<file path="src/rtl/mem_wb_skid_if.sv">
// MEM/WB stage bus: memory-stage enqueue side, write-back dequeue side, flush and status.
// master = pipeline environment, slave = the skid stage.
interface mem_wb_skid_if #(
  parameter int DATA_W = 32,
  parameter int DEST_W = 4
);
  logic              flush;
  logic              in_valid;
  logic              in_ready;
  logic              mem_r_en_in;
  logic              wb_en_in;
  logic [DEST_W-1:0] dest_in;
  logic [DATA_W-1:0] alu_res_in;
  logic [DATA_W-1:0] mem_data_in;
  logic              out_valid;
  logic              out_ready;
  logic              mem_r_en_out;
  logic              wb_en_out;
  logic [DEST_W-1:0] dest_out;
  logic [DATA_W-1:0] alu_res_out;
  logic [DATA_W-1:0] mem_data_out;
  logic [DATA_W-1:0] wb_value_out;
  logic [1:0]        occupancy;

  modport master (
    output flush, in_valid, mem_r_en_in, wb_en_in, dest_in, alu_res_in, mem_data_in, out_ready,
    input  in_ready, out_valid, mem_r_en_out, wb_en_out, dest_out, alu_res_out, mem_data_out,
           wb_value_out, occupancy
  );

  modport slave (
    input  flush, in_valid, mem_r_en_in, wb_en_in, dest_in, alu_res_in, mem_data_in, out_ready,
    output in_ready, out_valid, mem_r_en_out, wb_en_out, dest_out, alu_res_out, mem_data_out,
           wb_value_out, occupancy
  );
endinterface

</file>
<file path="src/rtl/mem_wb_skid_stage.sv">
// MEM/WB pipeline stage as a 2-entry valid/ready skid buffer with flush and a
// pre-muxed write-back value; in_ready is registered so WB stalls never reach MEM combinationally.
module mem_wb_skid_stage #(
  parameter int DATA_W = 32,
  parameter int DEST_W = 4
) (
  input logic          clk,
  input logic          rst,
  mem_wb_skid_if.slave bus
);
  typedef struct packed {
    logic              mem_r_en;
    logic              wb_en;
    logic [DEST_W-1:0] dest;
    logic [DATA_W-1:0] alu_res;
    logic [DATA_W-1:0] mem_data;
  } entry_t;

  // Encoding doubles as the occupancy count.
  typedef enum logic [1:0] {EMPTY = 2'd0, ONE = 2'd1, TWO = 2'd2} state_t;

  state_t state_q, state_d;
  entry_t head_q, head_d, skid_q, skid_d, in_e;
  logic   in_ready_q, in_ready_d;
  logic   enq, deq;

  assign in_e = {bus.mem_r_en_in, bus.wb_en_in, bus.dest_in, bus.alu_res_in, bus.mem_data_in};
  assign enq  = bus.in_valid & in_ready_q;
  assign deq  = (state_q != EMPTY) & bus.out_ready;

  always_comb begin
    state_d = state_q;
    head_d  = head_q;
    skid_d  = skid_q;
    case (state_q)
      EMPTY: if (enq) begin head_d = in_e; state_d = ONE; end
      ONE: begin
        if (enq && deq)  head_d = in_e;
        else if (enq)    begin skid_d = in_e; state_d = TWO; end
        else if (deq)    state_d = EMPTY;
      end
      TWO: if (deq) begin head_d = skid_q; state_d = ONE; end
      default: state_d = EMPTY;
    endcase
    // Flush only drops validity; stale data is harmless behind out_valid/wb_en gating.
    if (bus.flush) state_d = EMPTY;
    in_ready_d = (state_d != TWO);
  end

  always_ff @(posedge clk or negedge rst) begin
    if (!rst) begin
      state_q    <= EMPTY;
      head_q     <= '0;
      skid_q     <= '0;
      in_ready_q <= 1'b1;
    end else begin
      state_q    <= state_d;
      head_q     <= head_d;
      skid_q     <= skid_d;
      in_ready_q <= in_ready_d;
    end
  end

  assign bus.in_ready     = in_ready_q;
  assign bus.out_valid    = (state_q != EMPTY);
  assign bus.mem_r_en_out = head_q.mem_r_en;
  assign bus.wb_en_out    = head_q.wb_en & (state_q != EMPTY);
  assign bus.dest_out     = head_q.dest;
  assign bus.alu_res_out  = head_q.alu_res;
  assign bus.mem_data_out = head_q.mem_data;
  assign bus.wb_value_out = head_q.mem_r_en ? head_q.mem_data : head_q.alu_res;
  assign bus.occupancy    = state_q;
endmodule
</file>
<file path="src/flat_wrapper.sv">
// flat-port wrapper written by rule: the top's interface ports become plain ports
module mem_wb_skid_stage_flat 
#(
  parameter int DATA_W = 32,
  parameter int DEST_W = 4
)
  (clk, rst, bus_flush, bus_in_valid, bus_mem_r_en_in, bus_wb_en_in, bus_dest_in, bus_alu_res_in, bus_mem_data_in, bus_out_ready, bus_in_ready, bus_out_valid, bus_mem_r_en_out, bus_wb_en_out, bus_dest_out, bus_alu_res_out, bus_mem_data_out, bus_wb_value_out, bus_occupancy);
  mem_wb_skid_if #(.DATA_W(DATA_W), .DEST_W(DEST_W)) bus_i ();
  input logic clk;
  input logic rst;
  input wire logic [$bits(bus_i.flush)-1:0] bus_flush;
  input wire logic [$bits(bus_i.in_valid)-1:0] bus_in_valid;
  input wire logic [$bits(bus_i.mem_r_en_in)-1:0] bus_mem_r_en_in;
  input wire logic [$bits(bus_i.wb_en_in)-1:0] bus_wb_en_in;
  input wire logic [$bits(bus_i.dest_in)-1:0] bus_dest_in;
  input wire logic [$bits(bus_i.alu_res_in)-1:0] bus_alu_res_in;
  input wire logic [$bits(bus_i.mem_data_in)-1:0] bus_mem_data_in;
  input wire logic [$bits(bus_i.out_ready)-1:0] bus_out_ready;
  output wire logic [$bits(bus_i.in_ready)-1:0] bus_in_ready;
  output wire logic [$bits(bus_i.out_valid)-1:0] bus_out_valid;
  output wire logic [$bits(bus_i.mem_r_en_out)-1:0] bus_mem_r_en_out;
  output wire logic [$bits(bus_i.wb_en_out)-1:0] bus_wb_en_out;
  output wire logic [$bits(bus_i.dest_out)-1:0] bus_dest_out;
  output wire logic [$bits(bus_i.alu_res_out)-1:0] bus_alu_res_out;
  output wire logic [$bits(bus_i.mem_data_out)-1:0] bus_mem_data_out;
  output wire logic [$bits(bus_i.wb_value_out)-1:0] bus_wb_value_out;
  output wire logic [$bits(bus_i.occupancy)-1:0] bus_occupancy;
  assign bus_i.flush = bus_flush;
  assign bus_i.in_valid = bus_in_valid;
  assign bus_i.mem_r_en_in = bus_mem_r_en_in;
  assign bus_i.wb_en_in = bus_wb_en_in;
  assign bus_i.dest_in = bus_dest_in;
  assign bus_i.alu_res_in = bus_alu_res_in;
  assign bus_i.mem_data_in = bus_mem_data_in;
  assign bus_i.out_ready = bus_out_ready;
  assign bus_in_ready = bus_i.in_ready;
  assign bus_out_valid = bus_i.out_valid;
  assign bus_mem_r_en_out = bus_i.mem_r_en_out;
  assign bus_wb_en_out = bus_i.wb_en_out;
  assign bus_dest_out = bus_i.dest_out;
  assign bus_alu_res_out = bus_i.alu_res_out;
  assign bus_mem_data_out = bus_i.mem_data_out;
  assign bus_wb_value_out = bus_i.wb_value_out;
  assign bus_occupancy = bus_i.occupancy;
  mem_wb_skid_stage #(.DATA_W(DATA_W), .DEST_W(DEST_W)) u_core (.clk(clk), .rst(rst), .bus(bus_i));
endmodule
</file>
<file path="config.mk">
export PLATFORM = asap7
export DESIGN_NAME = mem_wb_skid_stage_flat
export DESIGN_NICKNAME = d
export VERILOG_FILES = /design/src/rtl/mem_wb_skid_if.sv /design/src/rtl/mem_wb_skid_stage.sv /design/src/flat_wrapper.sv
export SDC_FILE = /design/constraint.sdc
export NUM_CORES = 1
export LEC_CHECK = 0
export BUFFER_PORTS_ARGS = -buffer_cell BUFx2_ASAP7_75t_R
export CELL_PAD_IN_SITES_DETAIL_PLACEMENT = 0
export CELL_PAD_IN_SITES_GLOBAL_PLACEMENT = 1
export CORE_MARGIN = 0.75
export CORE_UTILIZATION = 44
export CORNER = BC
export DETAILED_ROUTE_END_ITERATION = 8
export GPL_TIMING_DRIVEN = 0
export PLACE_DENSITY = 0.86
export REMOVE_ABC_BUFFERS = 1
export SETUP_SLACK_MARGIN = 30.0
export SYNTH_ARGS = -nofsm -noshare
export SYNTH_HDL_FRONTEND = slang
export SYNTH_SLANG_ARGS = --single-unit
</file>
<file path="constraint.sdc">
# times in ps, capacitances in fF
create_clock -name clk -period 210 [get_ports clk]
set_input_delay 21 -clock clk [delete_from_list [all_inputs] [get_ports clk]]
set_output_delay 21 -clock clk [all_outputs]
set_load 1 [all_outputs]
</file>
* Yosys cells after proc, flatten, opt, wreduce, memory -nomap -nowiden
Index checks and enable logic that the tools add are counted.
** Cells by class
- Bitwise operators :: 4
- Reductions and logical operators :: 6
- Equality and inequality tests :: 6
- Mux-type cells :: 12
** Operator list (number)
- $mux 70 :: 3
- $pmux 70 s3 :: 1
- $mux 32 :: 1
- $mux 2 :: 6
- $ne 2x1->1 const B :: 3
- $pmux 2 s3 :: 1
- $reduce_and 4->1 :: 1
- $and 1x1->1 :: 3
- $reduce_and 3->1 :: 1
- $reduce_bool 3->1 :: 1
- $eq 2x1->1 const B :: 1
- $eq 2x2->1 const B :: 1
- $logic_not 2->1 :: 1
- $ne 2x2->1 const B :: 1
- $reduce_bool 2->1 :: 1
- $logic_and 1x1->1 :: 1
- $not 1->1 :: 1
** Storage, ports and cells
- Word-level logic and storage cells :: 40
- Output and inout bits :: 106
- Register bits :: 143

* Logic depth before layout (Yosys ltp)
Gate-level depths: netlist of the first run.
- Word-level depth :: 8
- Mapped depth :: 8

* Worst setup path after synthesis of the first run
No wires, ideal clock.
- Kind :: flip-flop to flip-flop
- From :: register u_core.state_q[0], in the netlist u_core.bus.occupancy[0]
- To :: register u_core.head_q (netlist bit u_core.bus.alu_res_out[0])
- Stages on the path, launching flop included :: 8
- Period minus slack after synthesis :: 187.1 ps
- Buffers on the path :: 3
- Data arrival time :: 172.1 ps
- Setup slack :: 22.9 ps
- Required time :: 195.0 ps
- Setup time :: 15.0 ps
- Cell sequence :: DFFASRHQNx1 > BUFx6f > OR2x2 > AND4x1 > BUFx6f > NOR2x2 > BUFx12f > OAI21x1
** On the way
- Longest elaborated chain between the ends :: 5
- Elaborated cells between the ends (all ways) :: 12
** RTL lines
- from (decl) :: RTL line mem_wb_skid_stage.sv:22 : state_t state_q, state_d;
- from (signal assigned) :: RTL line mem_wb_skid_stage.sv:57 : state_q <= state_d;
- $reduce_bool 2->1 :: RTL line mem_wb_skid_stage.sv:29 : assign deq = (state_q != EMPTY) & bus.out_ready;
- $and 1x1->1 :: RTL line mem_wb_skid_stage.sv:29
- $logic_and 1x1->1 :: RTL line mem_wb_skid_stage.sv:38 : if (enq && deq) head_d = in_e;
- $ne 2x1->1 (no line)
- $reduce_and 4->1 (no line)
- to (signal assigned) :: RTL line mem_wb_skid_stage.sv:53 : head_q <= '0;
- to (signal assigned) :: RTL line mem_wb_skid_stage.sv:58 : head_q <= head_d;
- to (decl) :: RTL line mem_wb_skid_stage.sv:23 : entry_t head_q, head_d, skid_q, skid_d, in_e;
Parallel ways exist; a longest one is shown, timed or not.
A chain may end at the register's enable or synchronous reset.

* Final worst setup path of the first run
- From :: register u_core.head_q (netlist bit u_core.bus.mem_r_en_out)
- To :: output port bus_wb_value_out[31]
** On the way
- Longest elaborated chain between the ends :: 1
** RTL lines
- $mux 32 :: RTL line mem_wb_skid_stage.sv:71 : assign bus.wb_value_out = head_q.mem_r_en ? head_q.mem_data : head_q.alu_res;
- to (decl) :: RTL line flat_wrapper.sv:26 : output wire logic [$bits(bus_i.wb_value_out)-1:0] bus_wb_value_out;
No other way between the ends.

==> impl_results.md, run 1 <==
* Run status: complete, but fails checks
* Failing checks: negative setup slack
* I/O Pins at 181
* Footprint of the multi-input gates at 53.9 um2
* Unrepaired setup endpoints after global routing: true
* GPL Wtd Cong at 0.516
* DP Area at 136 um2
* H-tree lvl count at 4
* Clock buffer depth at 2
* Worst r2r path cells at 10
* Ys flop type: DFFASRHQNx1
* Slew headroom at 0.538
* Post-place setup slack at -148 ps
* Setup violations, final at 56
* WP buf/inv at 3
* Sequential Area at 54.2 um2
* Clock network power share at 0.265
* Number of global-route vias before repair at 9935
* Combinational Power Share at 0.362
* Syn_area_per_cell at 0.129 um2
* Slowest CP cell: DFFASRHQNx1
* Mapped Cells at 926
* Most frequent cells after synthesis: INVx1 (144), DFFASRHQNx1 (143), OR3x1 (141)
* Peak VDD IR at 0.00875 V
* Critical Path RT at 189 ps
* Min cycle time layout at 219 ps
* Clock insertion delay at the later pin of the skew report at 64 ps
* Number of filler cells placed in the layout at 1225
* Average wire per standard cell at 2.23 um
* Worst-path fanout max at 10
* # clock sinks at 143
* Fraction of layout cells with a size suffix above 1 at 0.505
* Endpoint, Worst Hold: u_core.skid_q[11]
* Finished Core Util at 0.692
* Sw frac at 0.331
* Num CTS Buffers at 17
* Syn Std Cell Area at 120 um2
* Reg clk slew, reported paths at 15 ps
* R2R Setup Slk at -8 ps
* Grt ovf at 0
* CP top delay family: buffers and inverters
* Count leader, synth: INVx1
* Net Switching at 0.00127 W
* Die X at 18.0 um
* Initial detailed-routing violation count at 223
* Crit path capture type: output port
* Hold_sp: bus_mem_data_in[11]
* Crit path arrival time at 198 ps
* Ys async rst share at 1.00
* Tcrit/Tclk final at 1.04
* Die Ht at 18.0 um
* # diodes at 0
* Synth cell types at 21
* Via count at 10871
* Crit-path cells: BUFx3 > BUFx12f > NAND2x1 > OA21x2 > BUFx2
* Max cap viols at 0
* Total wire length at 3.62 mm
* Power Density at 20700 mW/mm2
* Sequential share of power at 0.373
* Top post-synthesis cells by area: DFFASRHQNx1 (45%), OR3x1 (10%), OA21x2 (9.0%)
* Worst hold path class: in2reg
* Core Footprint at 267 um2
* Initial Util at 0.448
* #FFs+latches synth at 143
* Die Area at 323 um2
* Max frequency at 4570 MHz
* Sequential area share after synthesis at 0.453
* WHS Path Cells at 5
* Largest net degree at the start of global routing at 60
* Slew @ Worst Pin at 148 ps
* First-pass GRT wire length at 5.25 mm
* CTS tree: built
* Cell Count, Final, Fillers Out at 1622
* Setup Crit Path Kind: reg2out
* P_leak at 114 nW
* Port bufs at 180
* Synth top area share at 0.453
* Leading area contributor after synthesis: DFFASRHQNx1
* Tot GR Track Use at 0.129
* Synth warnings at 1
* Worst reg2reg path endpoint: u_core.head_q[68]
* Cell Int Power at 0.00256 W
* Slew Limit Fails at 0
* Reg2Reg Launch Point: u_core.bus.occupancy[1]
* Nature of the critical path startpoint: flip-flop
* Drt drc at 0
* Layout area overhead at 54.4%
* DP Cell Count at 1249
* Final hold viol count at 0
* Row Count at 60
* DRT Pass-1 Iters at 4
* Clk root buf: BUFx4
* Setup Skew at 5.13 ps
* Worst stage delay on the critical path at 46 ps
* Final Cell Area at 185 um2
* Final setup margin at -8.98 ps
* # nets final at 1565
* Post-DR vias/cell at 6.70
* HPWL Detailed at 1.58 mm
* ANT nets after route at 0
==> routing by layer <==
metal	part of all wire	GRT usage	wire (um)
M4	0.12	0.0302	428
M7	0	0	0
M2	0.33	0.290	1210
M3	0.53	0.282	1900
M6	0	0	0
M5	0.023	0.0247	85
==> through the flow <==
step | TNS, ps | hold slack [ps] | total power, W
floorplan | -56980 | -4.79 | 0.00212
global placement | -81678 | 37.1 | 0.00243
detailed placement | -11730 | 32.2 | 0.00242
CTS | -106 | 4.65 | 0.00373
global route | -498 | 3.55 | 0.00393
finish | -198 | 5.25 | 0.00383
==> what timing repair did <==
action                     CTS  global route
hold endpoints to repair   172             0
setup endpoints to repair  179           180
pin swaps                   89            62
setup buffers               57            12
resized for setup          199            84
gates cloned                46             9
hold buffers               218             0
==> layout by cell type (no fill, tap or decap), types with 5 or more instances in the layout <==
master / Yosys / final
BUFx2: 122 / 385
DFFASRHQNx1: 143 / 143
TIEHIx1: 1 / 143
INVx1: 144 / 141
OR3x1: 141 / 141
OA21x2: 105 / 105
AO21x1: 71 / 71
OAI21x1: 70 / 70
NOR2x2: 1 / 68
BUFx12f: 7 / 55
BUFx3: 6 / 37
BUFx6f: 2 / 35
NAND2x1: 33 / 24
BUFx10: 0 / 16
BUFx16f: 0 / 11
NAND2x2: 0 / 9
INVx4: 0 / 7
NOR2x1: 71 / 6
AND3x4: 0 / 5
==> final cells by class <==
cell class | count | area share
Timing Repair Buffer | 526 | 0.298
Sequential cell | 143 | 0.293
Multi-Input combinational cell | 512 | 0.292
Inverter | 145 | 0.0357
Tie cell | 143 | 0.0339
Clock buffer | 21 | 0.0215
Tap cell | 120 | 0.0189
Clock inverter | 10 | 0.00616
Timing Repair inverter | 2 | 0.000947
==> flip-flops by register name, indices dropped and copies added (netlist names) <==
| name | count |
|---|---|
| u_core.bus.mem_data_out | 32 |
| u_core.bus.dest_out | 4 |
| u_core.skid_q | 70 |
| u_core.head_q | 1 |
| u_core.bus.in_ready | 1 |
| u_core.bus.mem_r_en_out | 1 |
| u_core.bus.occupancy | 2 |
| u_core.bus.alu_res_out | 32 |
==> kinds of logic after synthesis <==
| kind of cell | synth area share |
|---|---|
| buffers and inverters | 0.150 |
| DFF | 0.453 |
| AOI/OAI and AO/OA | 0.211 |
| other | 0.000366 |
| and+or+nand+nor | 0.186 |
==> power groups by stage <==
stage               Clock [W]  Combinational, W  Sequential (W)
floorplan                   0          0.000723         0.00139
global placement            0           0.00100         0.00142
detailed placement          0           0.00102         0.00139
CTS                   0.00101           0.00131         0.00140
global route          0.00105           0.00144         0.00144
finish                0.00101           0.00139         0.00143
==> worst min-delay path, delay by kind of cell <==
| kind | cells | cell delay (ps) |
|---|---|---|
| AO/OA/AOI/OAI | 1 | 14 |
| buffers and inverters | 4 | 47 |
==> how the worst max path moves through the flow <==
| stage | from | endpoint | slack, ps | cells after the start |
|---|---|---|---|---|
| final | u_core.bus.mem_r_en_out | bus_wb_value_out[31] | -9 | 5 |
| after global routing | u_core.bus.mem_r_en_out | bus_wb_value_out[21] | -13 | 5 |
| after CTS | u_core.bus.mem_r_en_out | bus_wb_value_out[7] | -5 | 5 |
| after detailed placement | u_core.bus.occupancy[1] | u_core.bus.dest_out[0] | -148 | 7 |
| after global placement | u_core.bus.occupancy[1] | u_core.bus.dest_out[0] | -579 | 3 |
| after floorplan | u_core.bus.occupancy[1] | u_core.skid_q[0] | -406 | 3 |
(Power assumes the default switching activity.)
==> run 2, diff against run 1 <==
--- a/config.mk
+++ b/config.mk
@@ -8,7 +8,7 @@
 export BUFFER_PORTS_ARGS = -buffer_cell BUFx2_ASAP7_75t_R
 export CELL_PAD_IN_SITES_DETAIL_PLACEMENT = 0
 export CELL_PAD_IN_SITES_GLOBAL_PLACEMENT = 1
-export CORE_MARGIN = 0.75
+export CORE_MARGIN = 1.2
 export CORE_UTILIZATION = 44
 export CORNER = BC
 export DETAILED_ROUTE_END_ITERATION = 8
==> run 2 against run 1 <==
  * The run still ends with negative setup slack unresolved
  * Wire length fell by 3.4%
  * Sequential cell count did not move
  * Die area rose by 10%
  * Sequential share of layout area rose by 0.60 points
  * Global-route usage fell by 1.8 points
==> impl_results.md, run 2 (same netlist as run 1, synthesis figures left out) <==
* Max cap viols at 0
* CTS tree: built
* Via count at 10613
* Clock insertion delay at the later pin of the skew report at 63 ps
* Commonest cells after routing, fill and taps aside: BUFx2 (385), DFFASRHQNx1 (143), TIEHIx1 (143), INVx1 (142), OR3x1 (141)
* Tot GR Track Use at 0.111
* Largest net degree at the start of global routing at 71
* Crit path arrival time at 201 ps
* Post-DR vias/cell at 6.60
* # nets final at 1550
* Die Ht at 18.9 um
* DP Cell Count at 1248
* CP top delay family: buffers and inverters
* Slew @ Worst Pin at 177 ps
* Drt drc at 0
* First-pass GRT wire length at 5.12 mm
* Critical Path Stages at 5
* # clock sinks at 143
* Run status: complete, but fails checks
* Die X at 18.9 um
* Layout area overhead at 51.3%
* Crit-path cells: BUFx3 > BUFx12f > NAND2x1 > OA21x2 > BUFx2
* Worst stage delay on the critical path at 47 ps
* Tcrit/Tclk final at 1.06
* Crit path capture type: output port
* Number of filler cells placed in the layout at 1219
* Nature of the critical path startpoint: flip-flop
* Clk root buf: BUFx4
* Clock buffer depth at 2
* Initial detailed-routing violation count at 234
* Average wire per standard cell at 2.18 um
* H-tree lvl count at 4
* Initial Util at 0.450
* Most common cell after layout, fill and taps aside: BUFx2
* Worst-path fanout max at 10
* Peak VDD IR at 0.00969 V
* Fraction of layout cells with a size suffix above 1 at 0.504
* Row Count at 60
* Setup Crit Path Kind: reg2out
* Worst setup path endpoint: bus_wb_value_out[15]
* ANT nets after route at 0
* Min cycle time layout at 222 ps
* Cell Count, Final, Fillers Out at 1608
* Setup Skew at 4.60 ps
* GPL Wtd Cong at 0.507
* Biggest register: u_core.skid_q
* Max reg flops at 70
* Worst r2r path cells at 5
* Reg2Reg Launch Point: u_core.bus.occupancy[0]
* DRT Pass-1 Iters at 4
* Setup violations, final at 32
* Number of global-route vias before repair at 9655
* Final hold viol count at 0
* Finished Core Util at 0.681
* Unrepaired setup endpoints after global routing: true
* R2R Setup Slk at 2 ps
* Worst hold path class: in2reg
* Power Density at 21000 mW/mm2
* Die Area at 357 um2
* Num CTS Buffers at 17
* Slew Limit Fails at 0
* I/O Pins at 181
* CP Launch Point: u_core.bus.mem_r_en_out
* Grt ovf at 0
* Footprint of the multi-input gates at 53.1 um2
* Slew headroom at 0.446
* Core Footprint at 266 um2
* Failing checks: negative setup slack
* # diodes at 0
* Slowest CP cell: DFFASRHQNx1
* Final setup margin at -12.4 ps
* Reg clk slew, reported paths at 15 ps
* Max frequency at 4500 MHz
* HPWL Detailed at 1.67 mm
* Worst reg2reg path endpoint: u_core.bus.alu_res_out[29]
* WP buf/inv at 3
* Port bufs at 180
* Critical Path RT at 189 ps
* Total wire length at 3.50 mm
* Sequential Area at 54.2 um2
* P_leak at 107 nW
run 2: stage by stage:
| step | hold slack (ps) | power [W] | setup WS, ps | setup TNS (ps) | cell area (um2) |
|---|---|---|---|---|---|
| after CTS | 2.59 | 0.00375 | -6.94 | -116 | 176 |
| after floorplan | -4.79 | 0.00212 | -406 | -56980 | 114 |
| after global routing | 3.55 | 0.00392 | -18.2 | -373 | 181 |
| final | 5.31 | 0.00381 | -12.4 | -171 | 181 |
| after detailed placement | 37.3 | 0.00242 | -155 | -14210 | 136 |
| after global placement | 37.2 | 0.00243 | -585 | -82171 | 131 |
run 2: what timing repair did:
action,CTS,global route
cloned,41,11
hold buffers,218,0
resized for setup,203,62
pin swaps,120,40
hold endpoints to repair,189,0
setup buffers,41,17
endpoints found under the setup margin,180,179
run 2: how the worst min path moves through the flow:
| stage | to | cells past startpoint | slack, ps | start |
|---|---|---|---|---|
| after floorplan | u_core.bus.in_ready | 0 | -5 | rst |
| after global placement | u_core.skid_q[65] | 2 | 37 | bus_dest_in[1] |
| after detailed placement | u_core.skid_q[65] | 2 | 37 | bus_dest_in[1] |
| after CTS | u_core.bus.occupancy[1] | 5 | 3 | bus_in_valid |
| after global routing | u_core.skid_q[42] | 5 | 4 | bus_alu_res_in[10] |
| final | u_core.skid_q[42] | 5 | 5 | bus_alu_res_in[10] |
run 2: metal layers:
| layer | global-route usage | wire [um] | up-vias |
|---|---|---|---|
| M7 | 0 | 0 | - |
| M6 | 0 | 0 | 0 |
| M5 | 0.0265 | 117 | 0 |
| M4 | 0.0335 | 425 | 130 |
| M3 | 0.230 | 1760 | 835 |
| M2 | 0.252 | 1200 | 5780 |
| M1 | - | - | 3868 |
run 2: area by class of cell:
| type | instances | share of cell area |
|---|---|---|
| Clock buffer | 21 | 0.0211 |
| Clock inverter | 11 | 0.00644 |
| Inverter | 145 | 0.0359 |
| Multi-Input combinational cell | 506 | 0.293 |
| Sequential cell | 143 | 0.299 |
| Tap cell | 120 | 0.0193 |
| Tie cell | 143 | 0.0346 |
| Timing Repair Buffer | 518 | 0.289 |
| Timing Repair inverter | 1 | 0.000322 |
run 2: power breakdown:
part | internal [W] | switching [W]
clock | 0.000531 | 0.000453
combinational | 0.000817 | 0.000571
sequential | 0.00119 | 0.000241
run 2: worst register-to-register path, stage by stage (launching register included):
cell         delay, ps
DFFASRHQNx1         53
BUFx3               23
BUFx3               17
AND2x6              20
OA21x2              69
OAI21x1             10
==> run 3, diff against run 2 <==
--- a/config.mk
+++ b/config.mk
@@ -14,7 +14,6 @@
 export DETAILED_ROUTE_END_ITERATION = 8
 export GPL_TIMING_DRIVEN = 0
 export PLACE_DENSITY = 0.86
-export REMOVE_ABC_BUFFERS = 1
 export SETUP_SLACK_MARGIN = 30.0
 export SYNTH_ARGS = -nofsm -noshare
 export SYNTH_HDL_FRONTEND = slang
==> run 3 against run 2 <==
  * The run still ends with negative setup slack unresolved
  * Fmax rose by 4.4%
  * Register-to-register slack improved by 8 ps
  * Critical path depth did not move
  * Power fell by 0.63%
  * Count of clock-buffer cells in the layout rose by 1
  * Setup slack improved by 9.5 ps
  * Clock skew fell by 0.33 ps
  * First-iteration DRC count fell by 24%
  * Sequential share of layout area rose by 0.47 points
==> impl_results.md, run 3 (same netlist as run 1, synthesis figures left out) <==
* # nets final at 1614
* I/O Pins at 181
* Biggest register: u_core.skid_q
* Peak VDD IR at 0.00846 V
* Grt ovf at 0
* Max frequency at 4700 MHz
* Clock buffer depth at 2
* Total power draw at 0.00378 W
* Crit path arrival time at 192 ps
* Number of global-route vias before repair at 9791
* Tcrit/Tclk final at 1.01
* Setup violations, final at 22
* Commonest cells after routing, fill and taps aside: BUFx2 (485), INVx1 (143), DFFASRHQNx1 (143), TIEHIx1 (143), OR3x1 (141)
* Core Footprint at 266 um2
* Cell Count, Final, Fillers Out at 1672
* R2R Setup Slk at 10 ps
* Average wire per standard cell at 2.07 um
* HPWL Detailed at 2.28 mm
* Worst hold path class: in2reg
* Slew headroom at 0.631
* Number of filler cells placed in the layout at 1399
* Row Count at 60
* Layout area overhead at 49.0%
* Die X at 18.9 um
* Final Hold Slack at 2.74 ps
* H-tree lvl count at 4
* Failing checks: negative setup slack
* Initial Util at 0.450
* Most common cell after layout, fill and taps aside: BUFx2
* Slew @ Worst Pin at 118 ps
* DP Cell Count at 1370
* P_leak at 99.4 nW
* Setup Crit Path Kind: reg2out
* Die Area at 357 um2
* Unrepaired setup endpoints after global routing: true
* Die Ht at 18.9 um
* Drt drc at 0
* Cell Int Power at 0.00255 W
* Reg clk slew, reported paths at 12 ps
* Fraction of layout cells with a size suffix above 1 at 0.486
* Max reg flops at 70
* # diodes at 0
* Power Density at 21200 mW/mm2
* Critical Path RT at 189 ps
* Combinational Power Share at 0.367
* Final setup margin at -2.95 ps
* Setup Skew at 4.27 ps
* Run status: complete, but fails checks
* ANT nets after route at 0
* Min cycle time layout at 213 ps
* Total wire length at 3.45 mm
* Nature of the critical path startpoint: flip-flop
* Clock network power share at 0.264
* Clk root buf: BUFx4
* Sequential share of power at 0.369
* Max cap viols at 0
* Tot GR Track Use at 0.112
* Clock insertion delay at the later pin of the skew report at 63 ps
* Net Switching at 0.00123 W
* Sw frac at 0.325
* Initial detailed-routing violation count at 177
* CTS tree: built
* # clock sinks at 143
* Largest net degree at the start of global routing at 61
* Worst-path fanout max at 8
* Crit path capture type: output port
* Post-DR vias/cell at 6.45
* Finished Core Util at 0.670
* Port bufs at 180
* Setup Total Neg Slack at -24.5 ps
* First-pass GRT wire length at 5.16 mm
* Via count at 10786
* Slew Limit Fails at 0
* Final hold viol count at 0
* GPL Wtd Cong at 0.541
* DRT Pass-1 Iters at 4
* Num CTS Buffers at 17
## run 3: changes by cell type in the layout (fill, tap and decap cells not counted), moves of 4 or more
cell     before  now
NOR2x1        3   50
BUFx16f      10    2
NAND2x1      21   30
BUFx3        38   21
BUFx4f        3    7
NOR2x2       71   22
BUFx2       385  485
BUFx12f      43   38
INVx5         3    7
NAND2x2      12    3
## run 3: per-stage QoR
| stage | setup WS [ps] | area, um2 |
|---|---|---|
| 2_1_floorplan | 23.2 | 126 |
| 3_3_place_gp | -74.6 | 142 |
| 3_5_place_dp | 5.36 | 143 |
| 4_1_cts | -2.50 | 172 |
| 5_1_grt | -8.45 | 178 |
| 6_report | -2.95 | 178 |
## run 3: metal layers
metal	GRT usage	vias to the layer above	wire, um
M1	-	3985	-
M2	0.275	5882	1300
M3	0.221	813	1670
M4	0.0239	106	380
M5	0.0275	0	100
M6	0	0	0
M7	0	-	0
## run 3: power groups by stage
| stage | clock network (W) | logic [W] | registers (W) |
|---|---|---|---|
| 2_1_floorplan | 0 | 0.000836 | 0.00137 |
| 3_3_place_gp | 0 | 0.00114 | 0.00140 |
| 3_5_place_dp | 0 | 0.00115 | 0.00139 |
| 4_1_cts | 0.00100 | 0.00134 | 0.00138 |
| 5_1_grt | 0.00103 | 0.00145 | 0.00141 |
| 6_report | 0.000997 | 0.00139 | 0.00140 |
## run 3: worst paths after layout
check                      depth (start not counted)                     endpoint                   startpoint
min in group asynchronous                          5            u_core.skid_q[11]                          rst
max                                                5          bus_wb_value_out[5]      u_core.bus.mem_r_en_out
max reg2reg                                        8   u_core.bus.alu_res_out[29]      u_core.bus.occupancy[0]
min                                                4      u_core.bus.occupancy[0]                 bus_in_valid
min reg2reg                                        2  u_core.bus.mem_data_out[28]  u_core.bus.mem_data_out[28]
max in group asynchronous                          5          u_core.bus.in_ready                          rst
## run 3: final cells by class
| type | count | area [um2] | share of cell area |
|---|---|---|---|
| repair buffers | 452 | 38.9 | 0.218 |
| well taps | 120 | 3.50 | 0.0196 |
| flip-flops and latches | 143 | 54.2 | 0.304 |
| plain buffers | 137 | 15.2 | 0.0852 |
| clock inverters | 10 | 0.933 | 0.00524 |
| multi-input cells | 500 | 48.8 | 0.274 |
| tie cells | 143 | 6.25 | 0.0351 |
| inverters | 145 | 6.42 | 0.0360 |
| clock buffers | 22 | 3.99 | 0.0224 |
## run 3: critical path: stages, from the launching register on
cell and delay, ps:
DFFASRHQNx1 49, BUFx6f 22, BUFx6f 17, NAND2x1 8, OA21x2 17, BUFx2 14
## run 3: repair_timing
item | in CTS | in global routing
cloned | 14 | 8
hold endpoints to repair | 173 | 0
hold buffers | 218 | 0
setup buffers | 20 | 10
pin swaps | 62 | 25
resized for setup | 145 | 79
endpoints found under the setup margin | 176 | 176
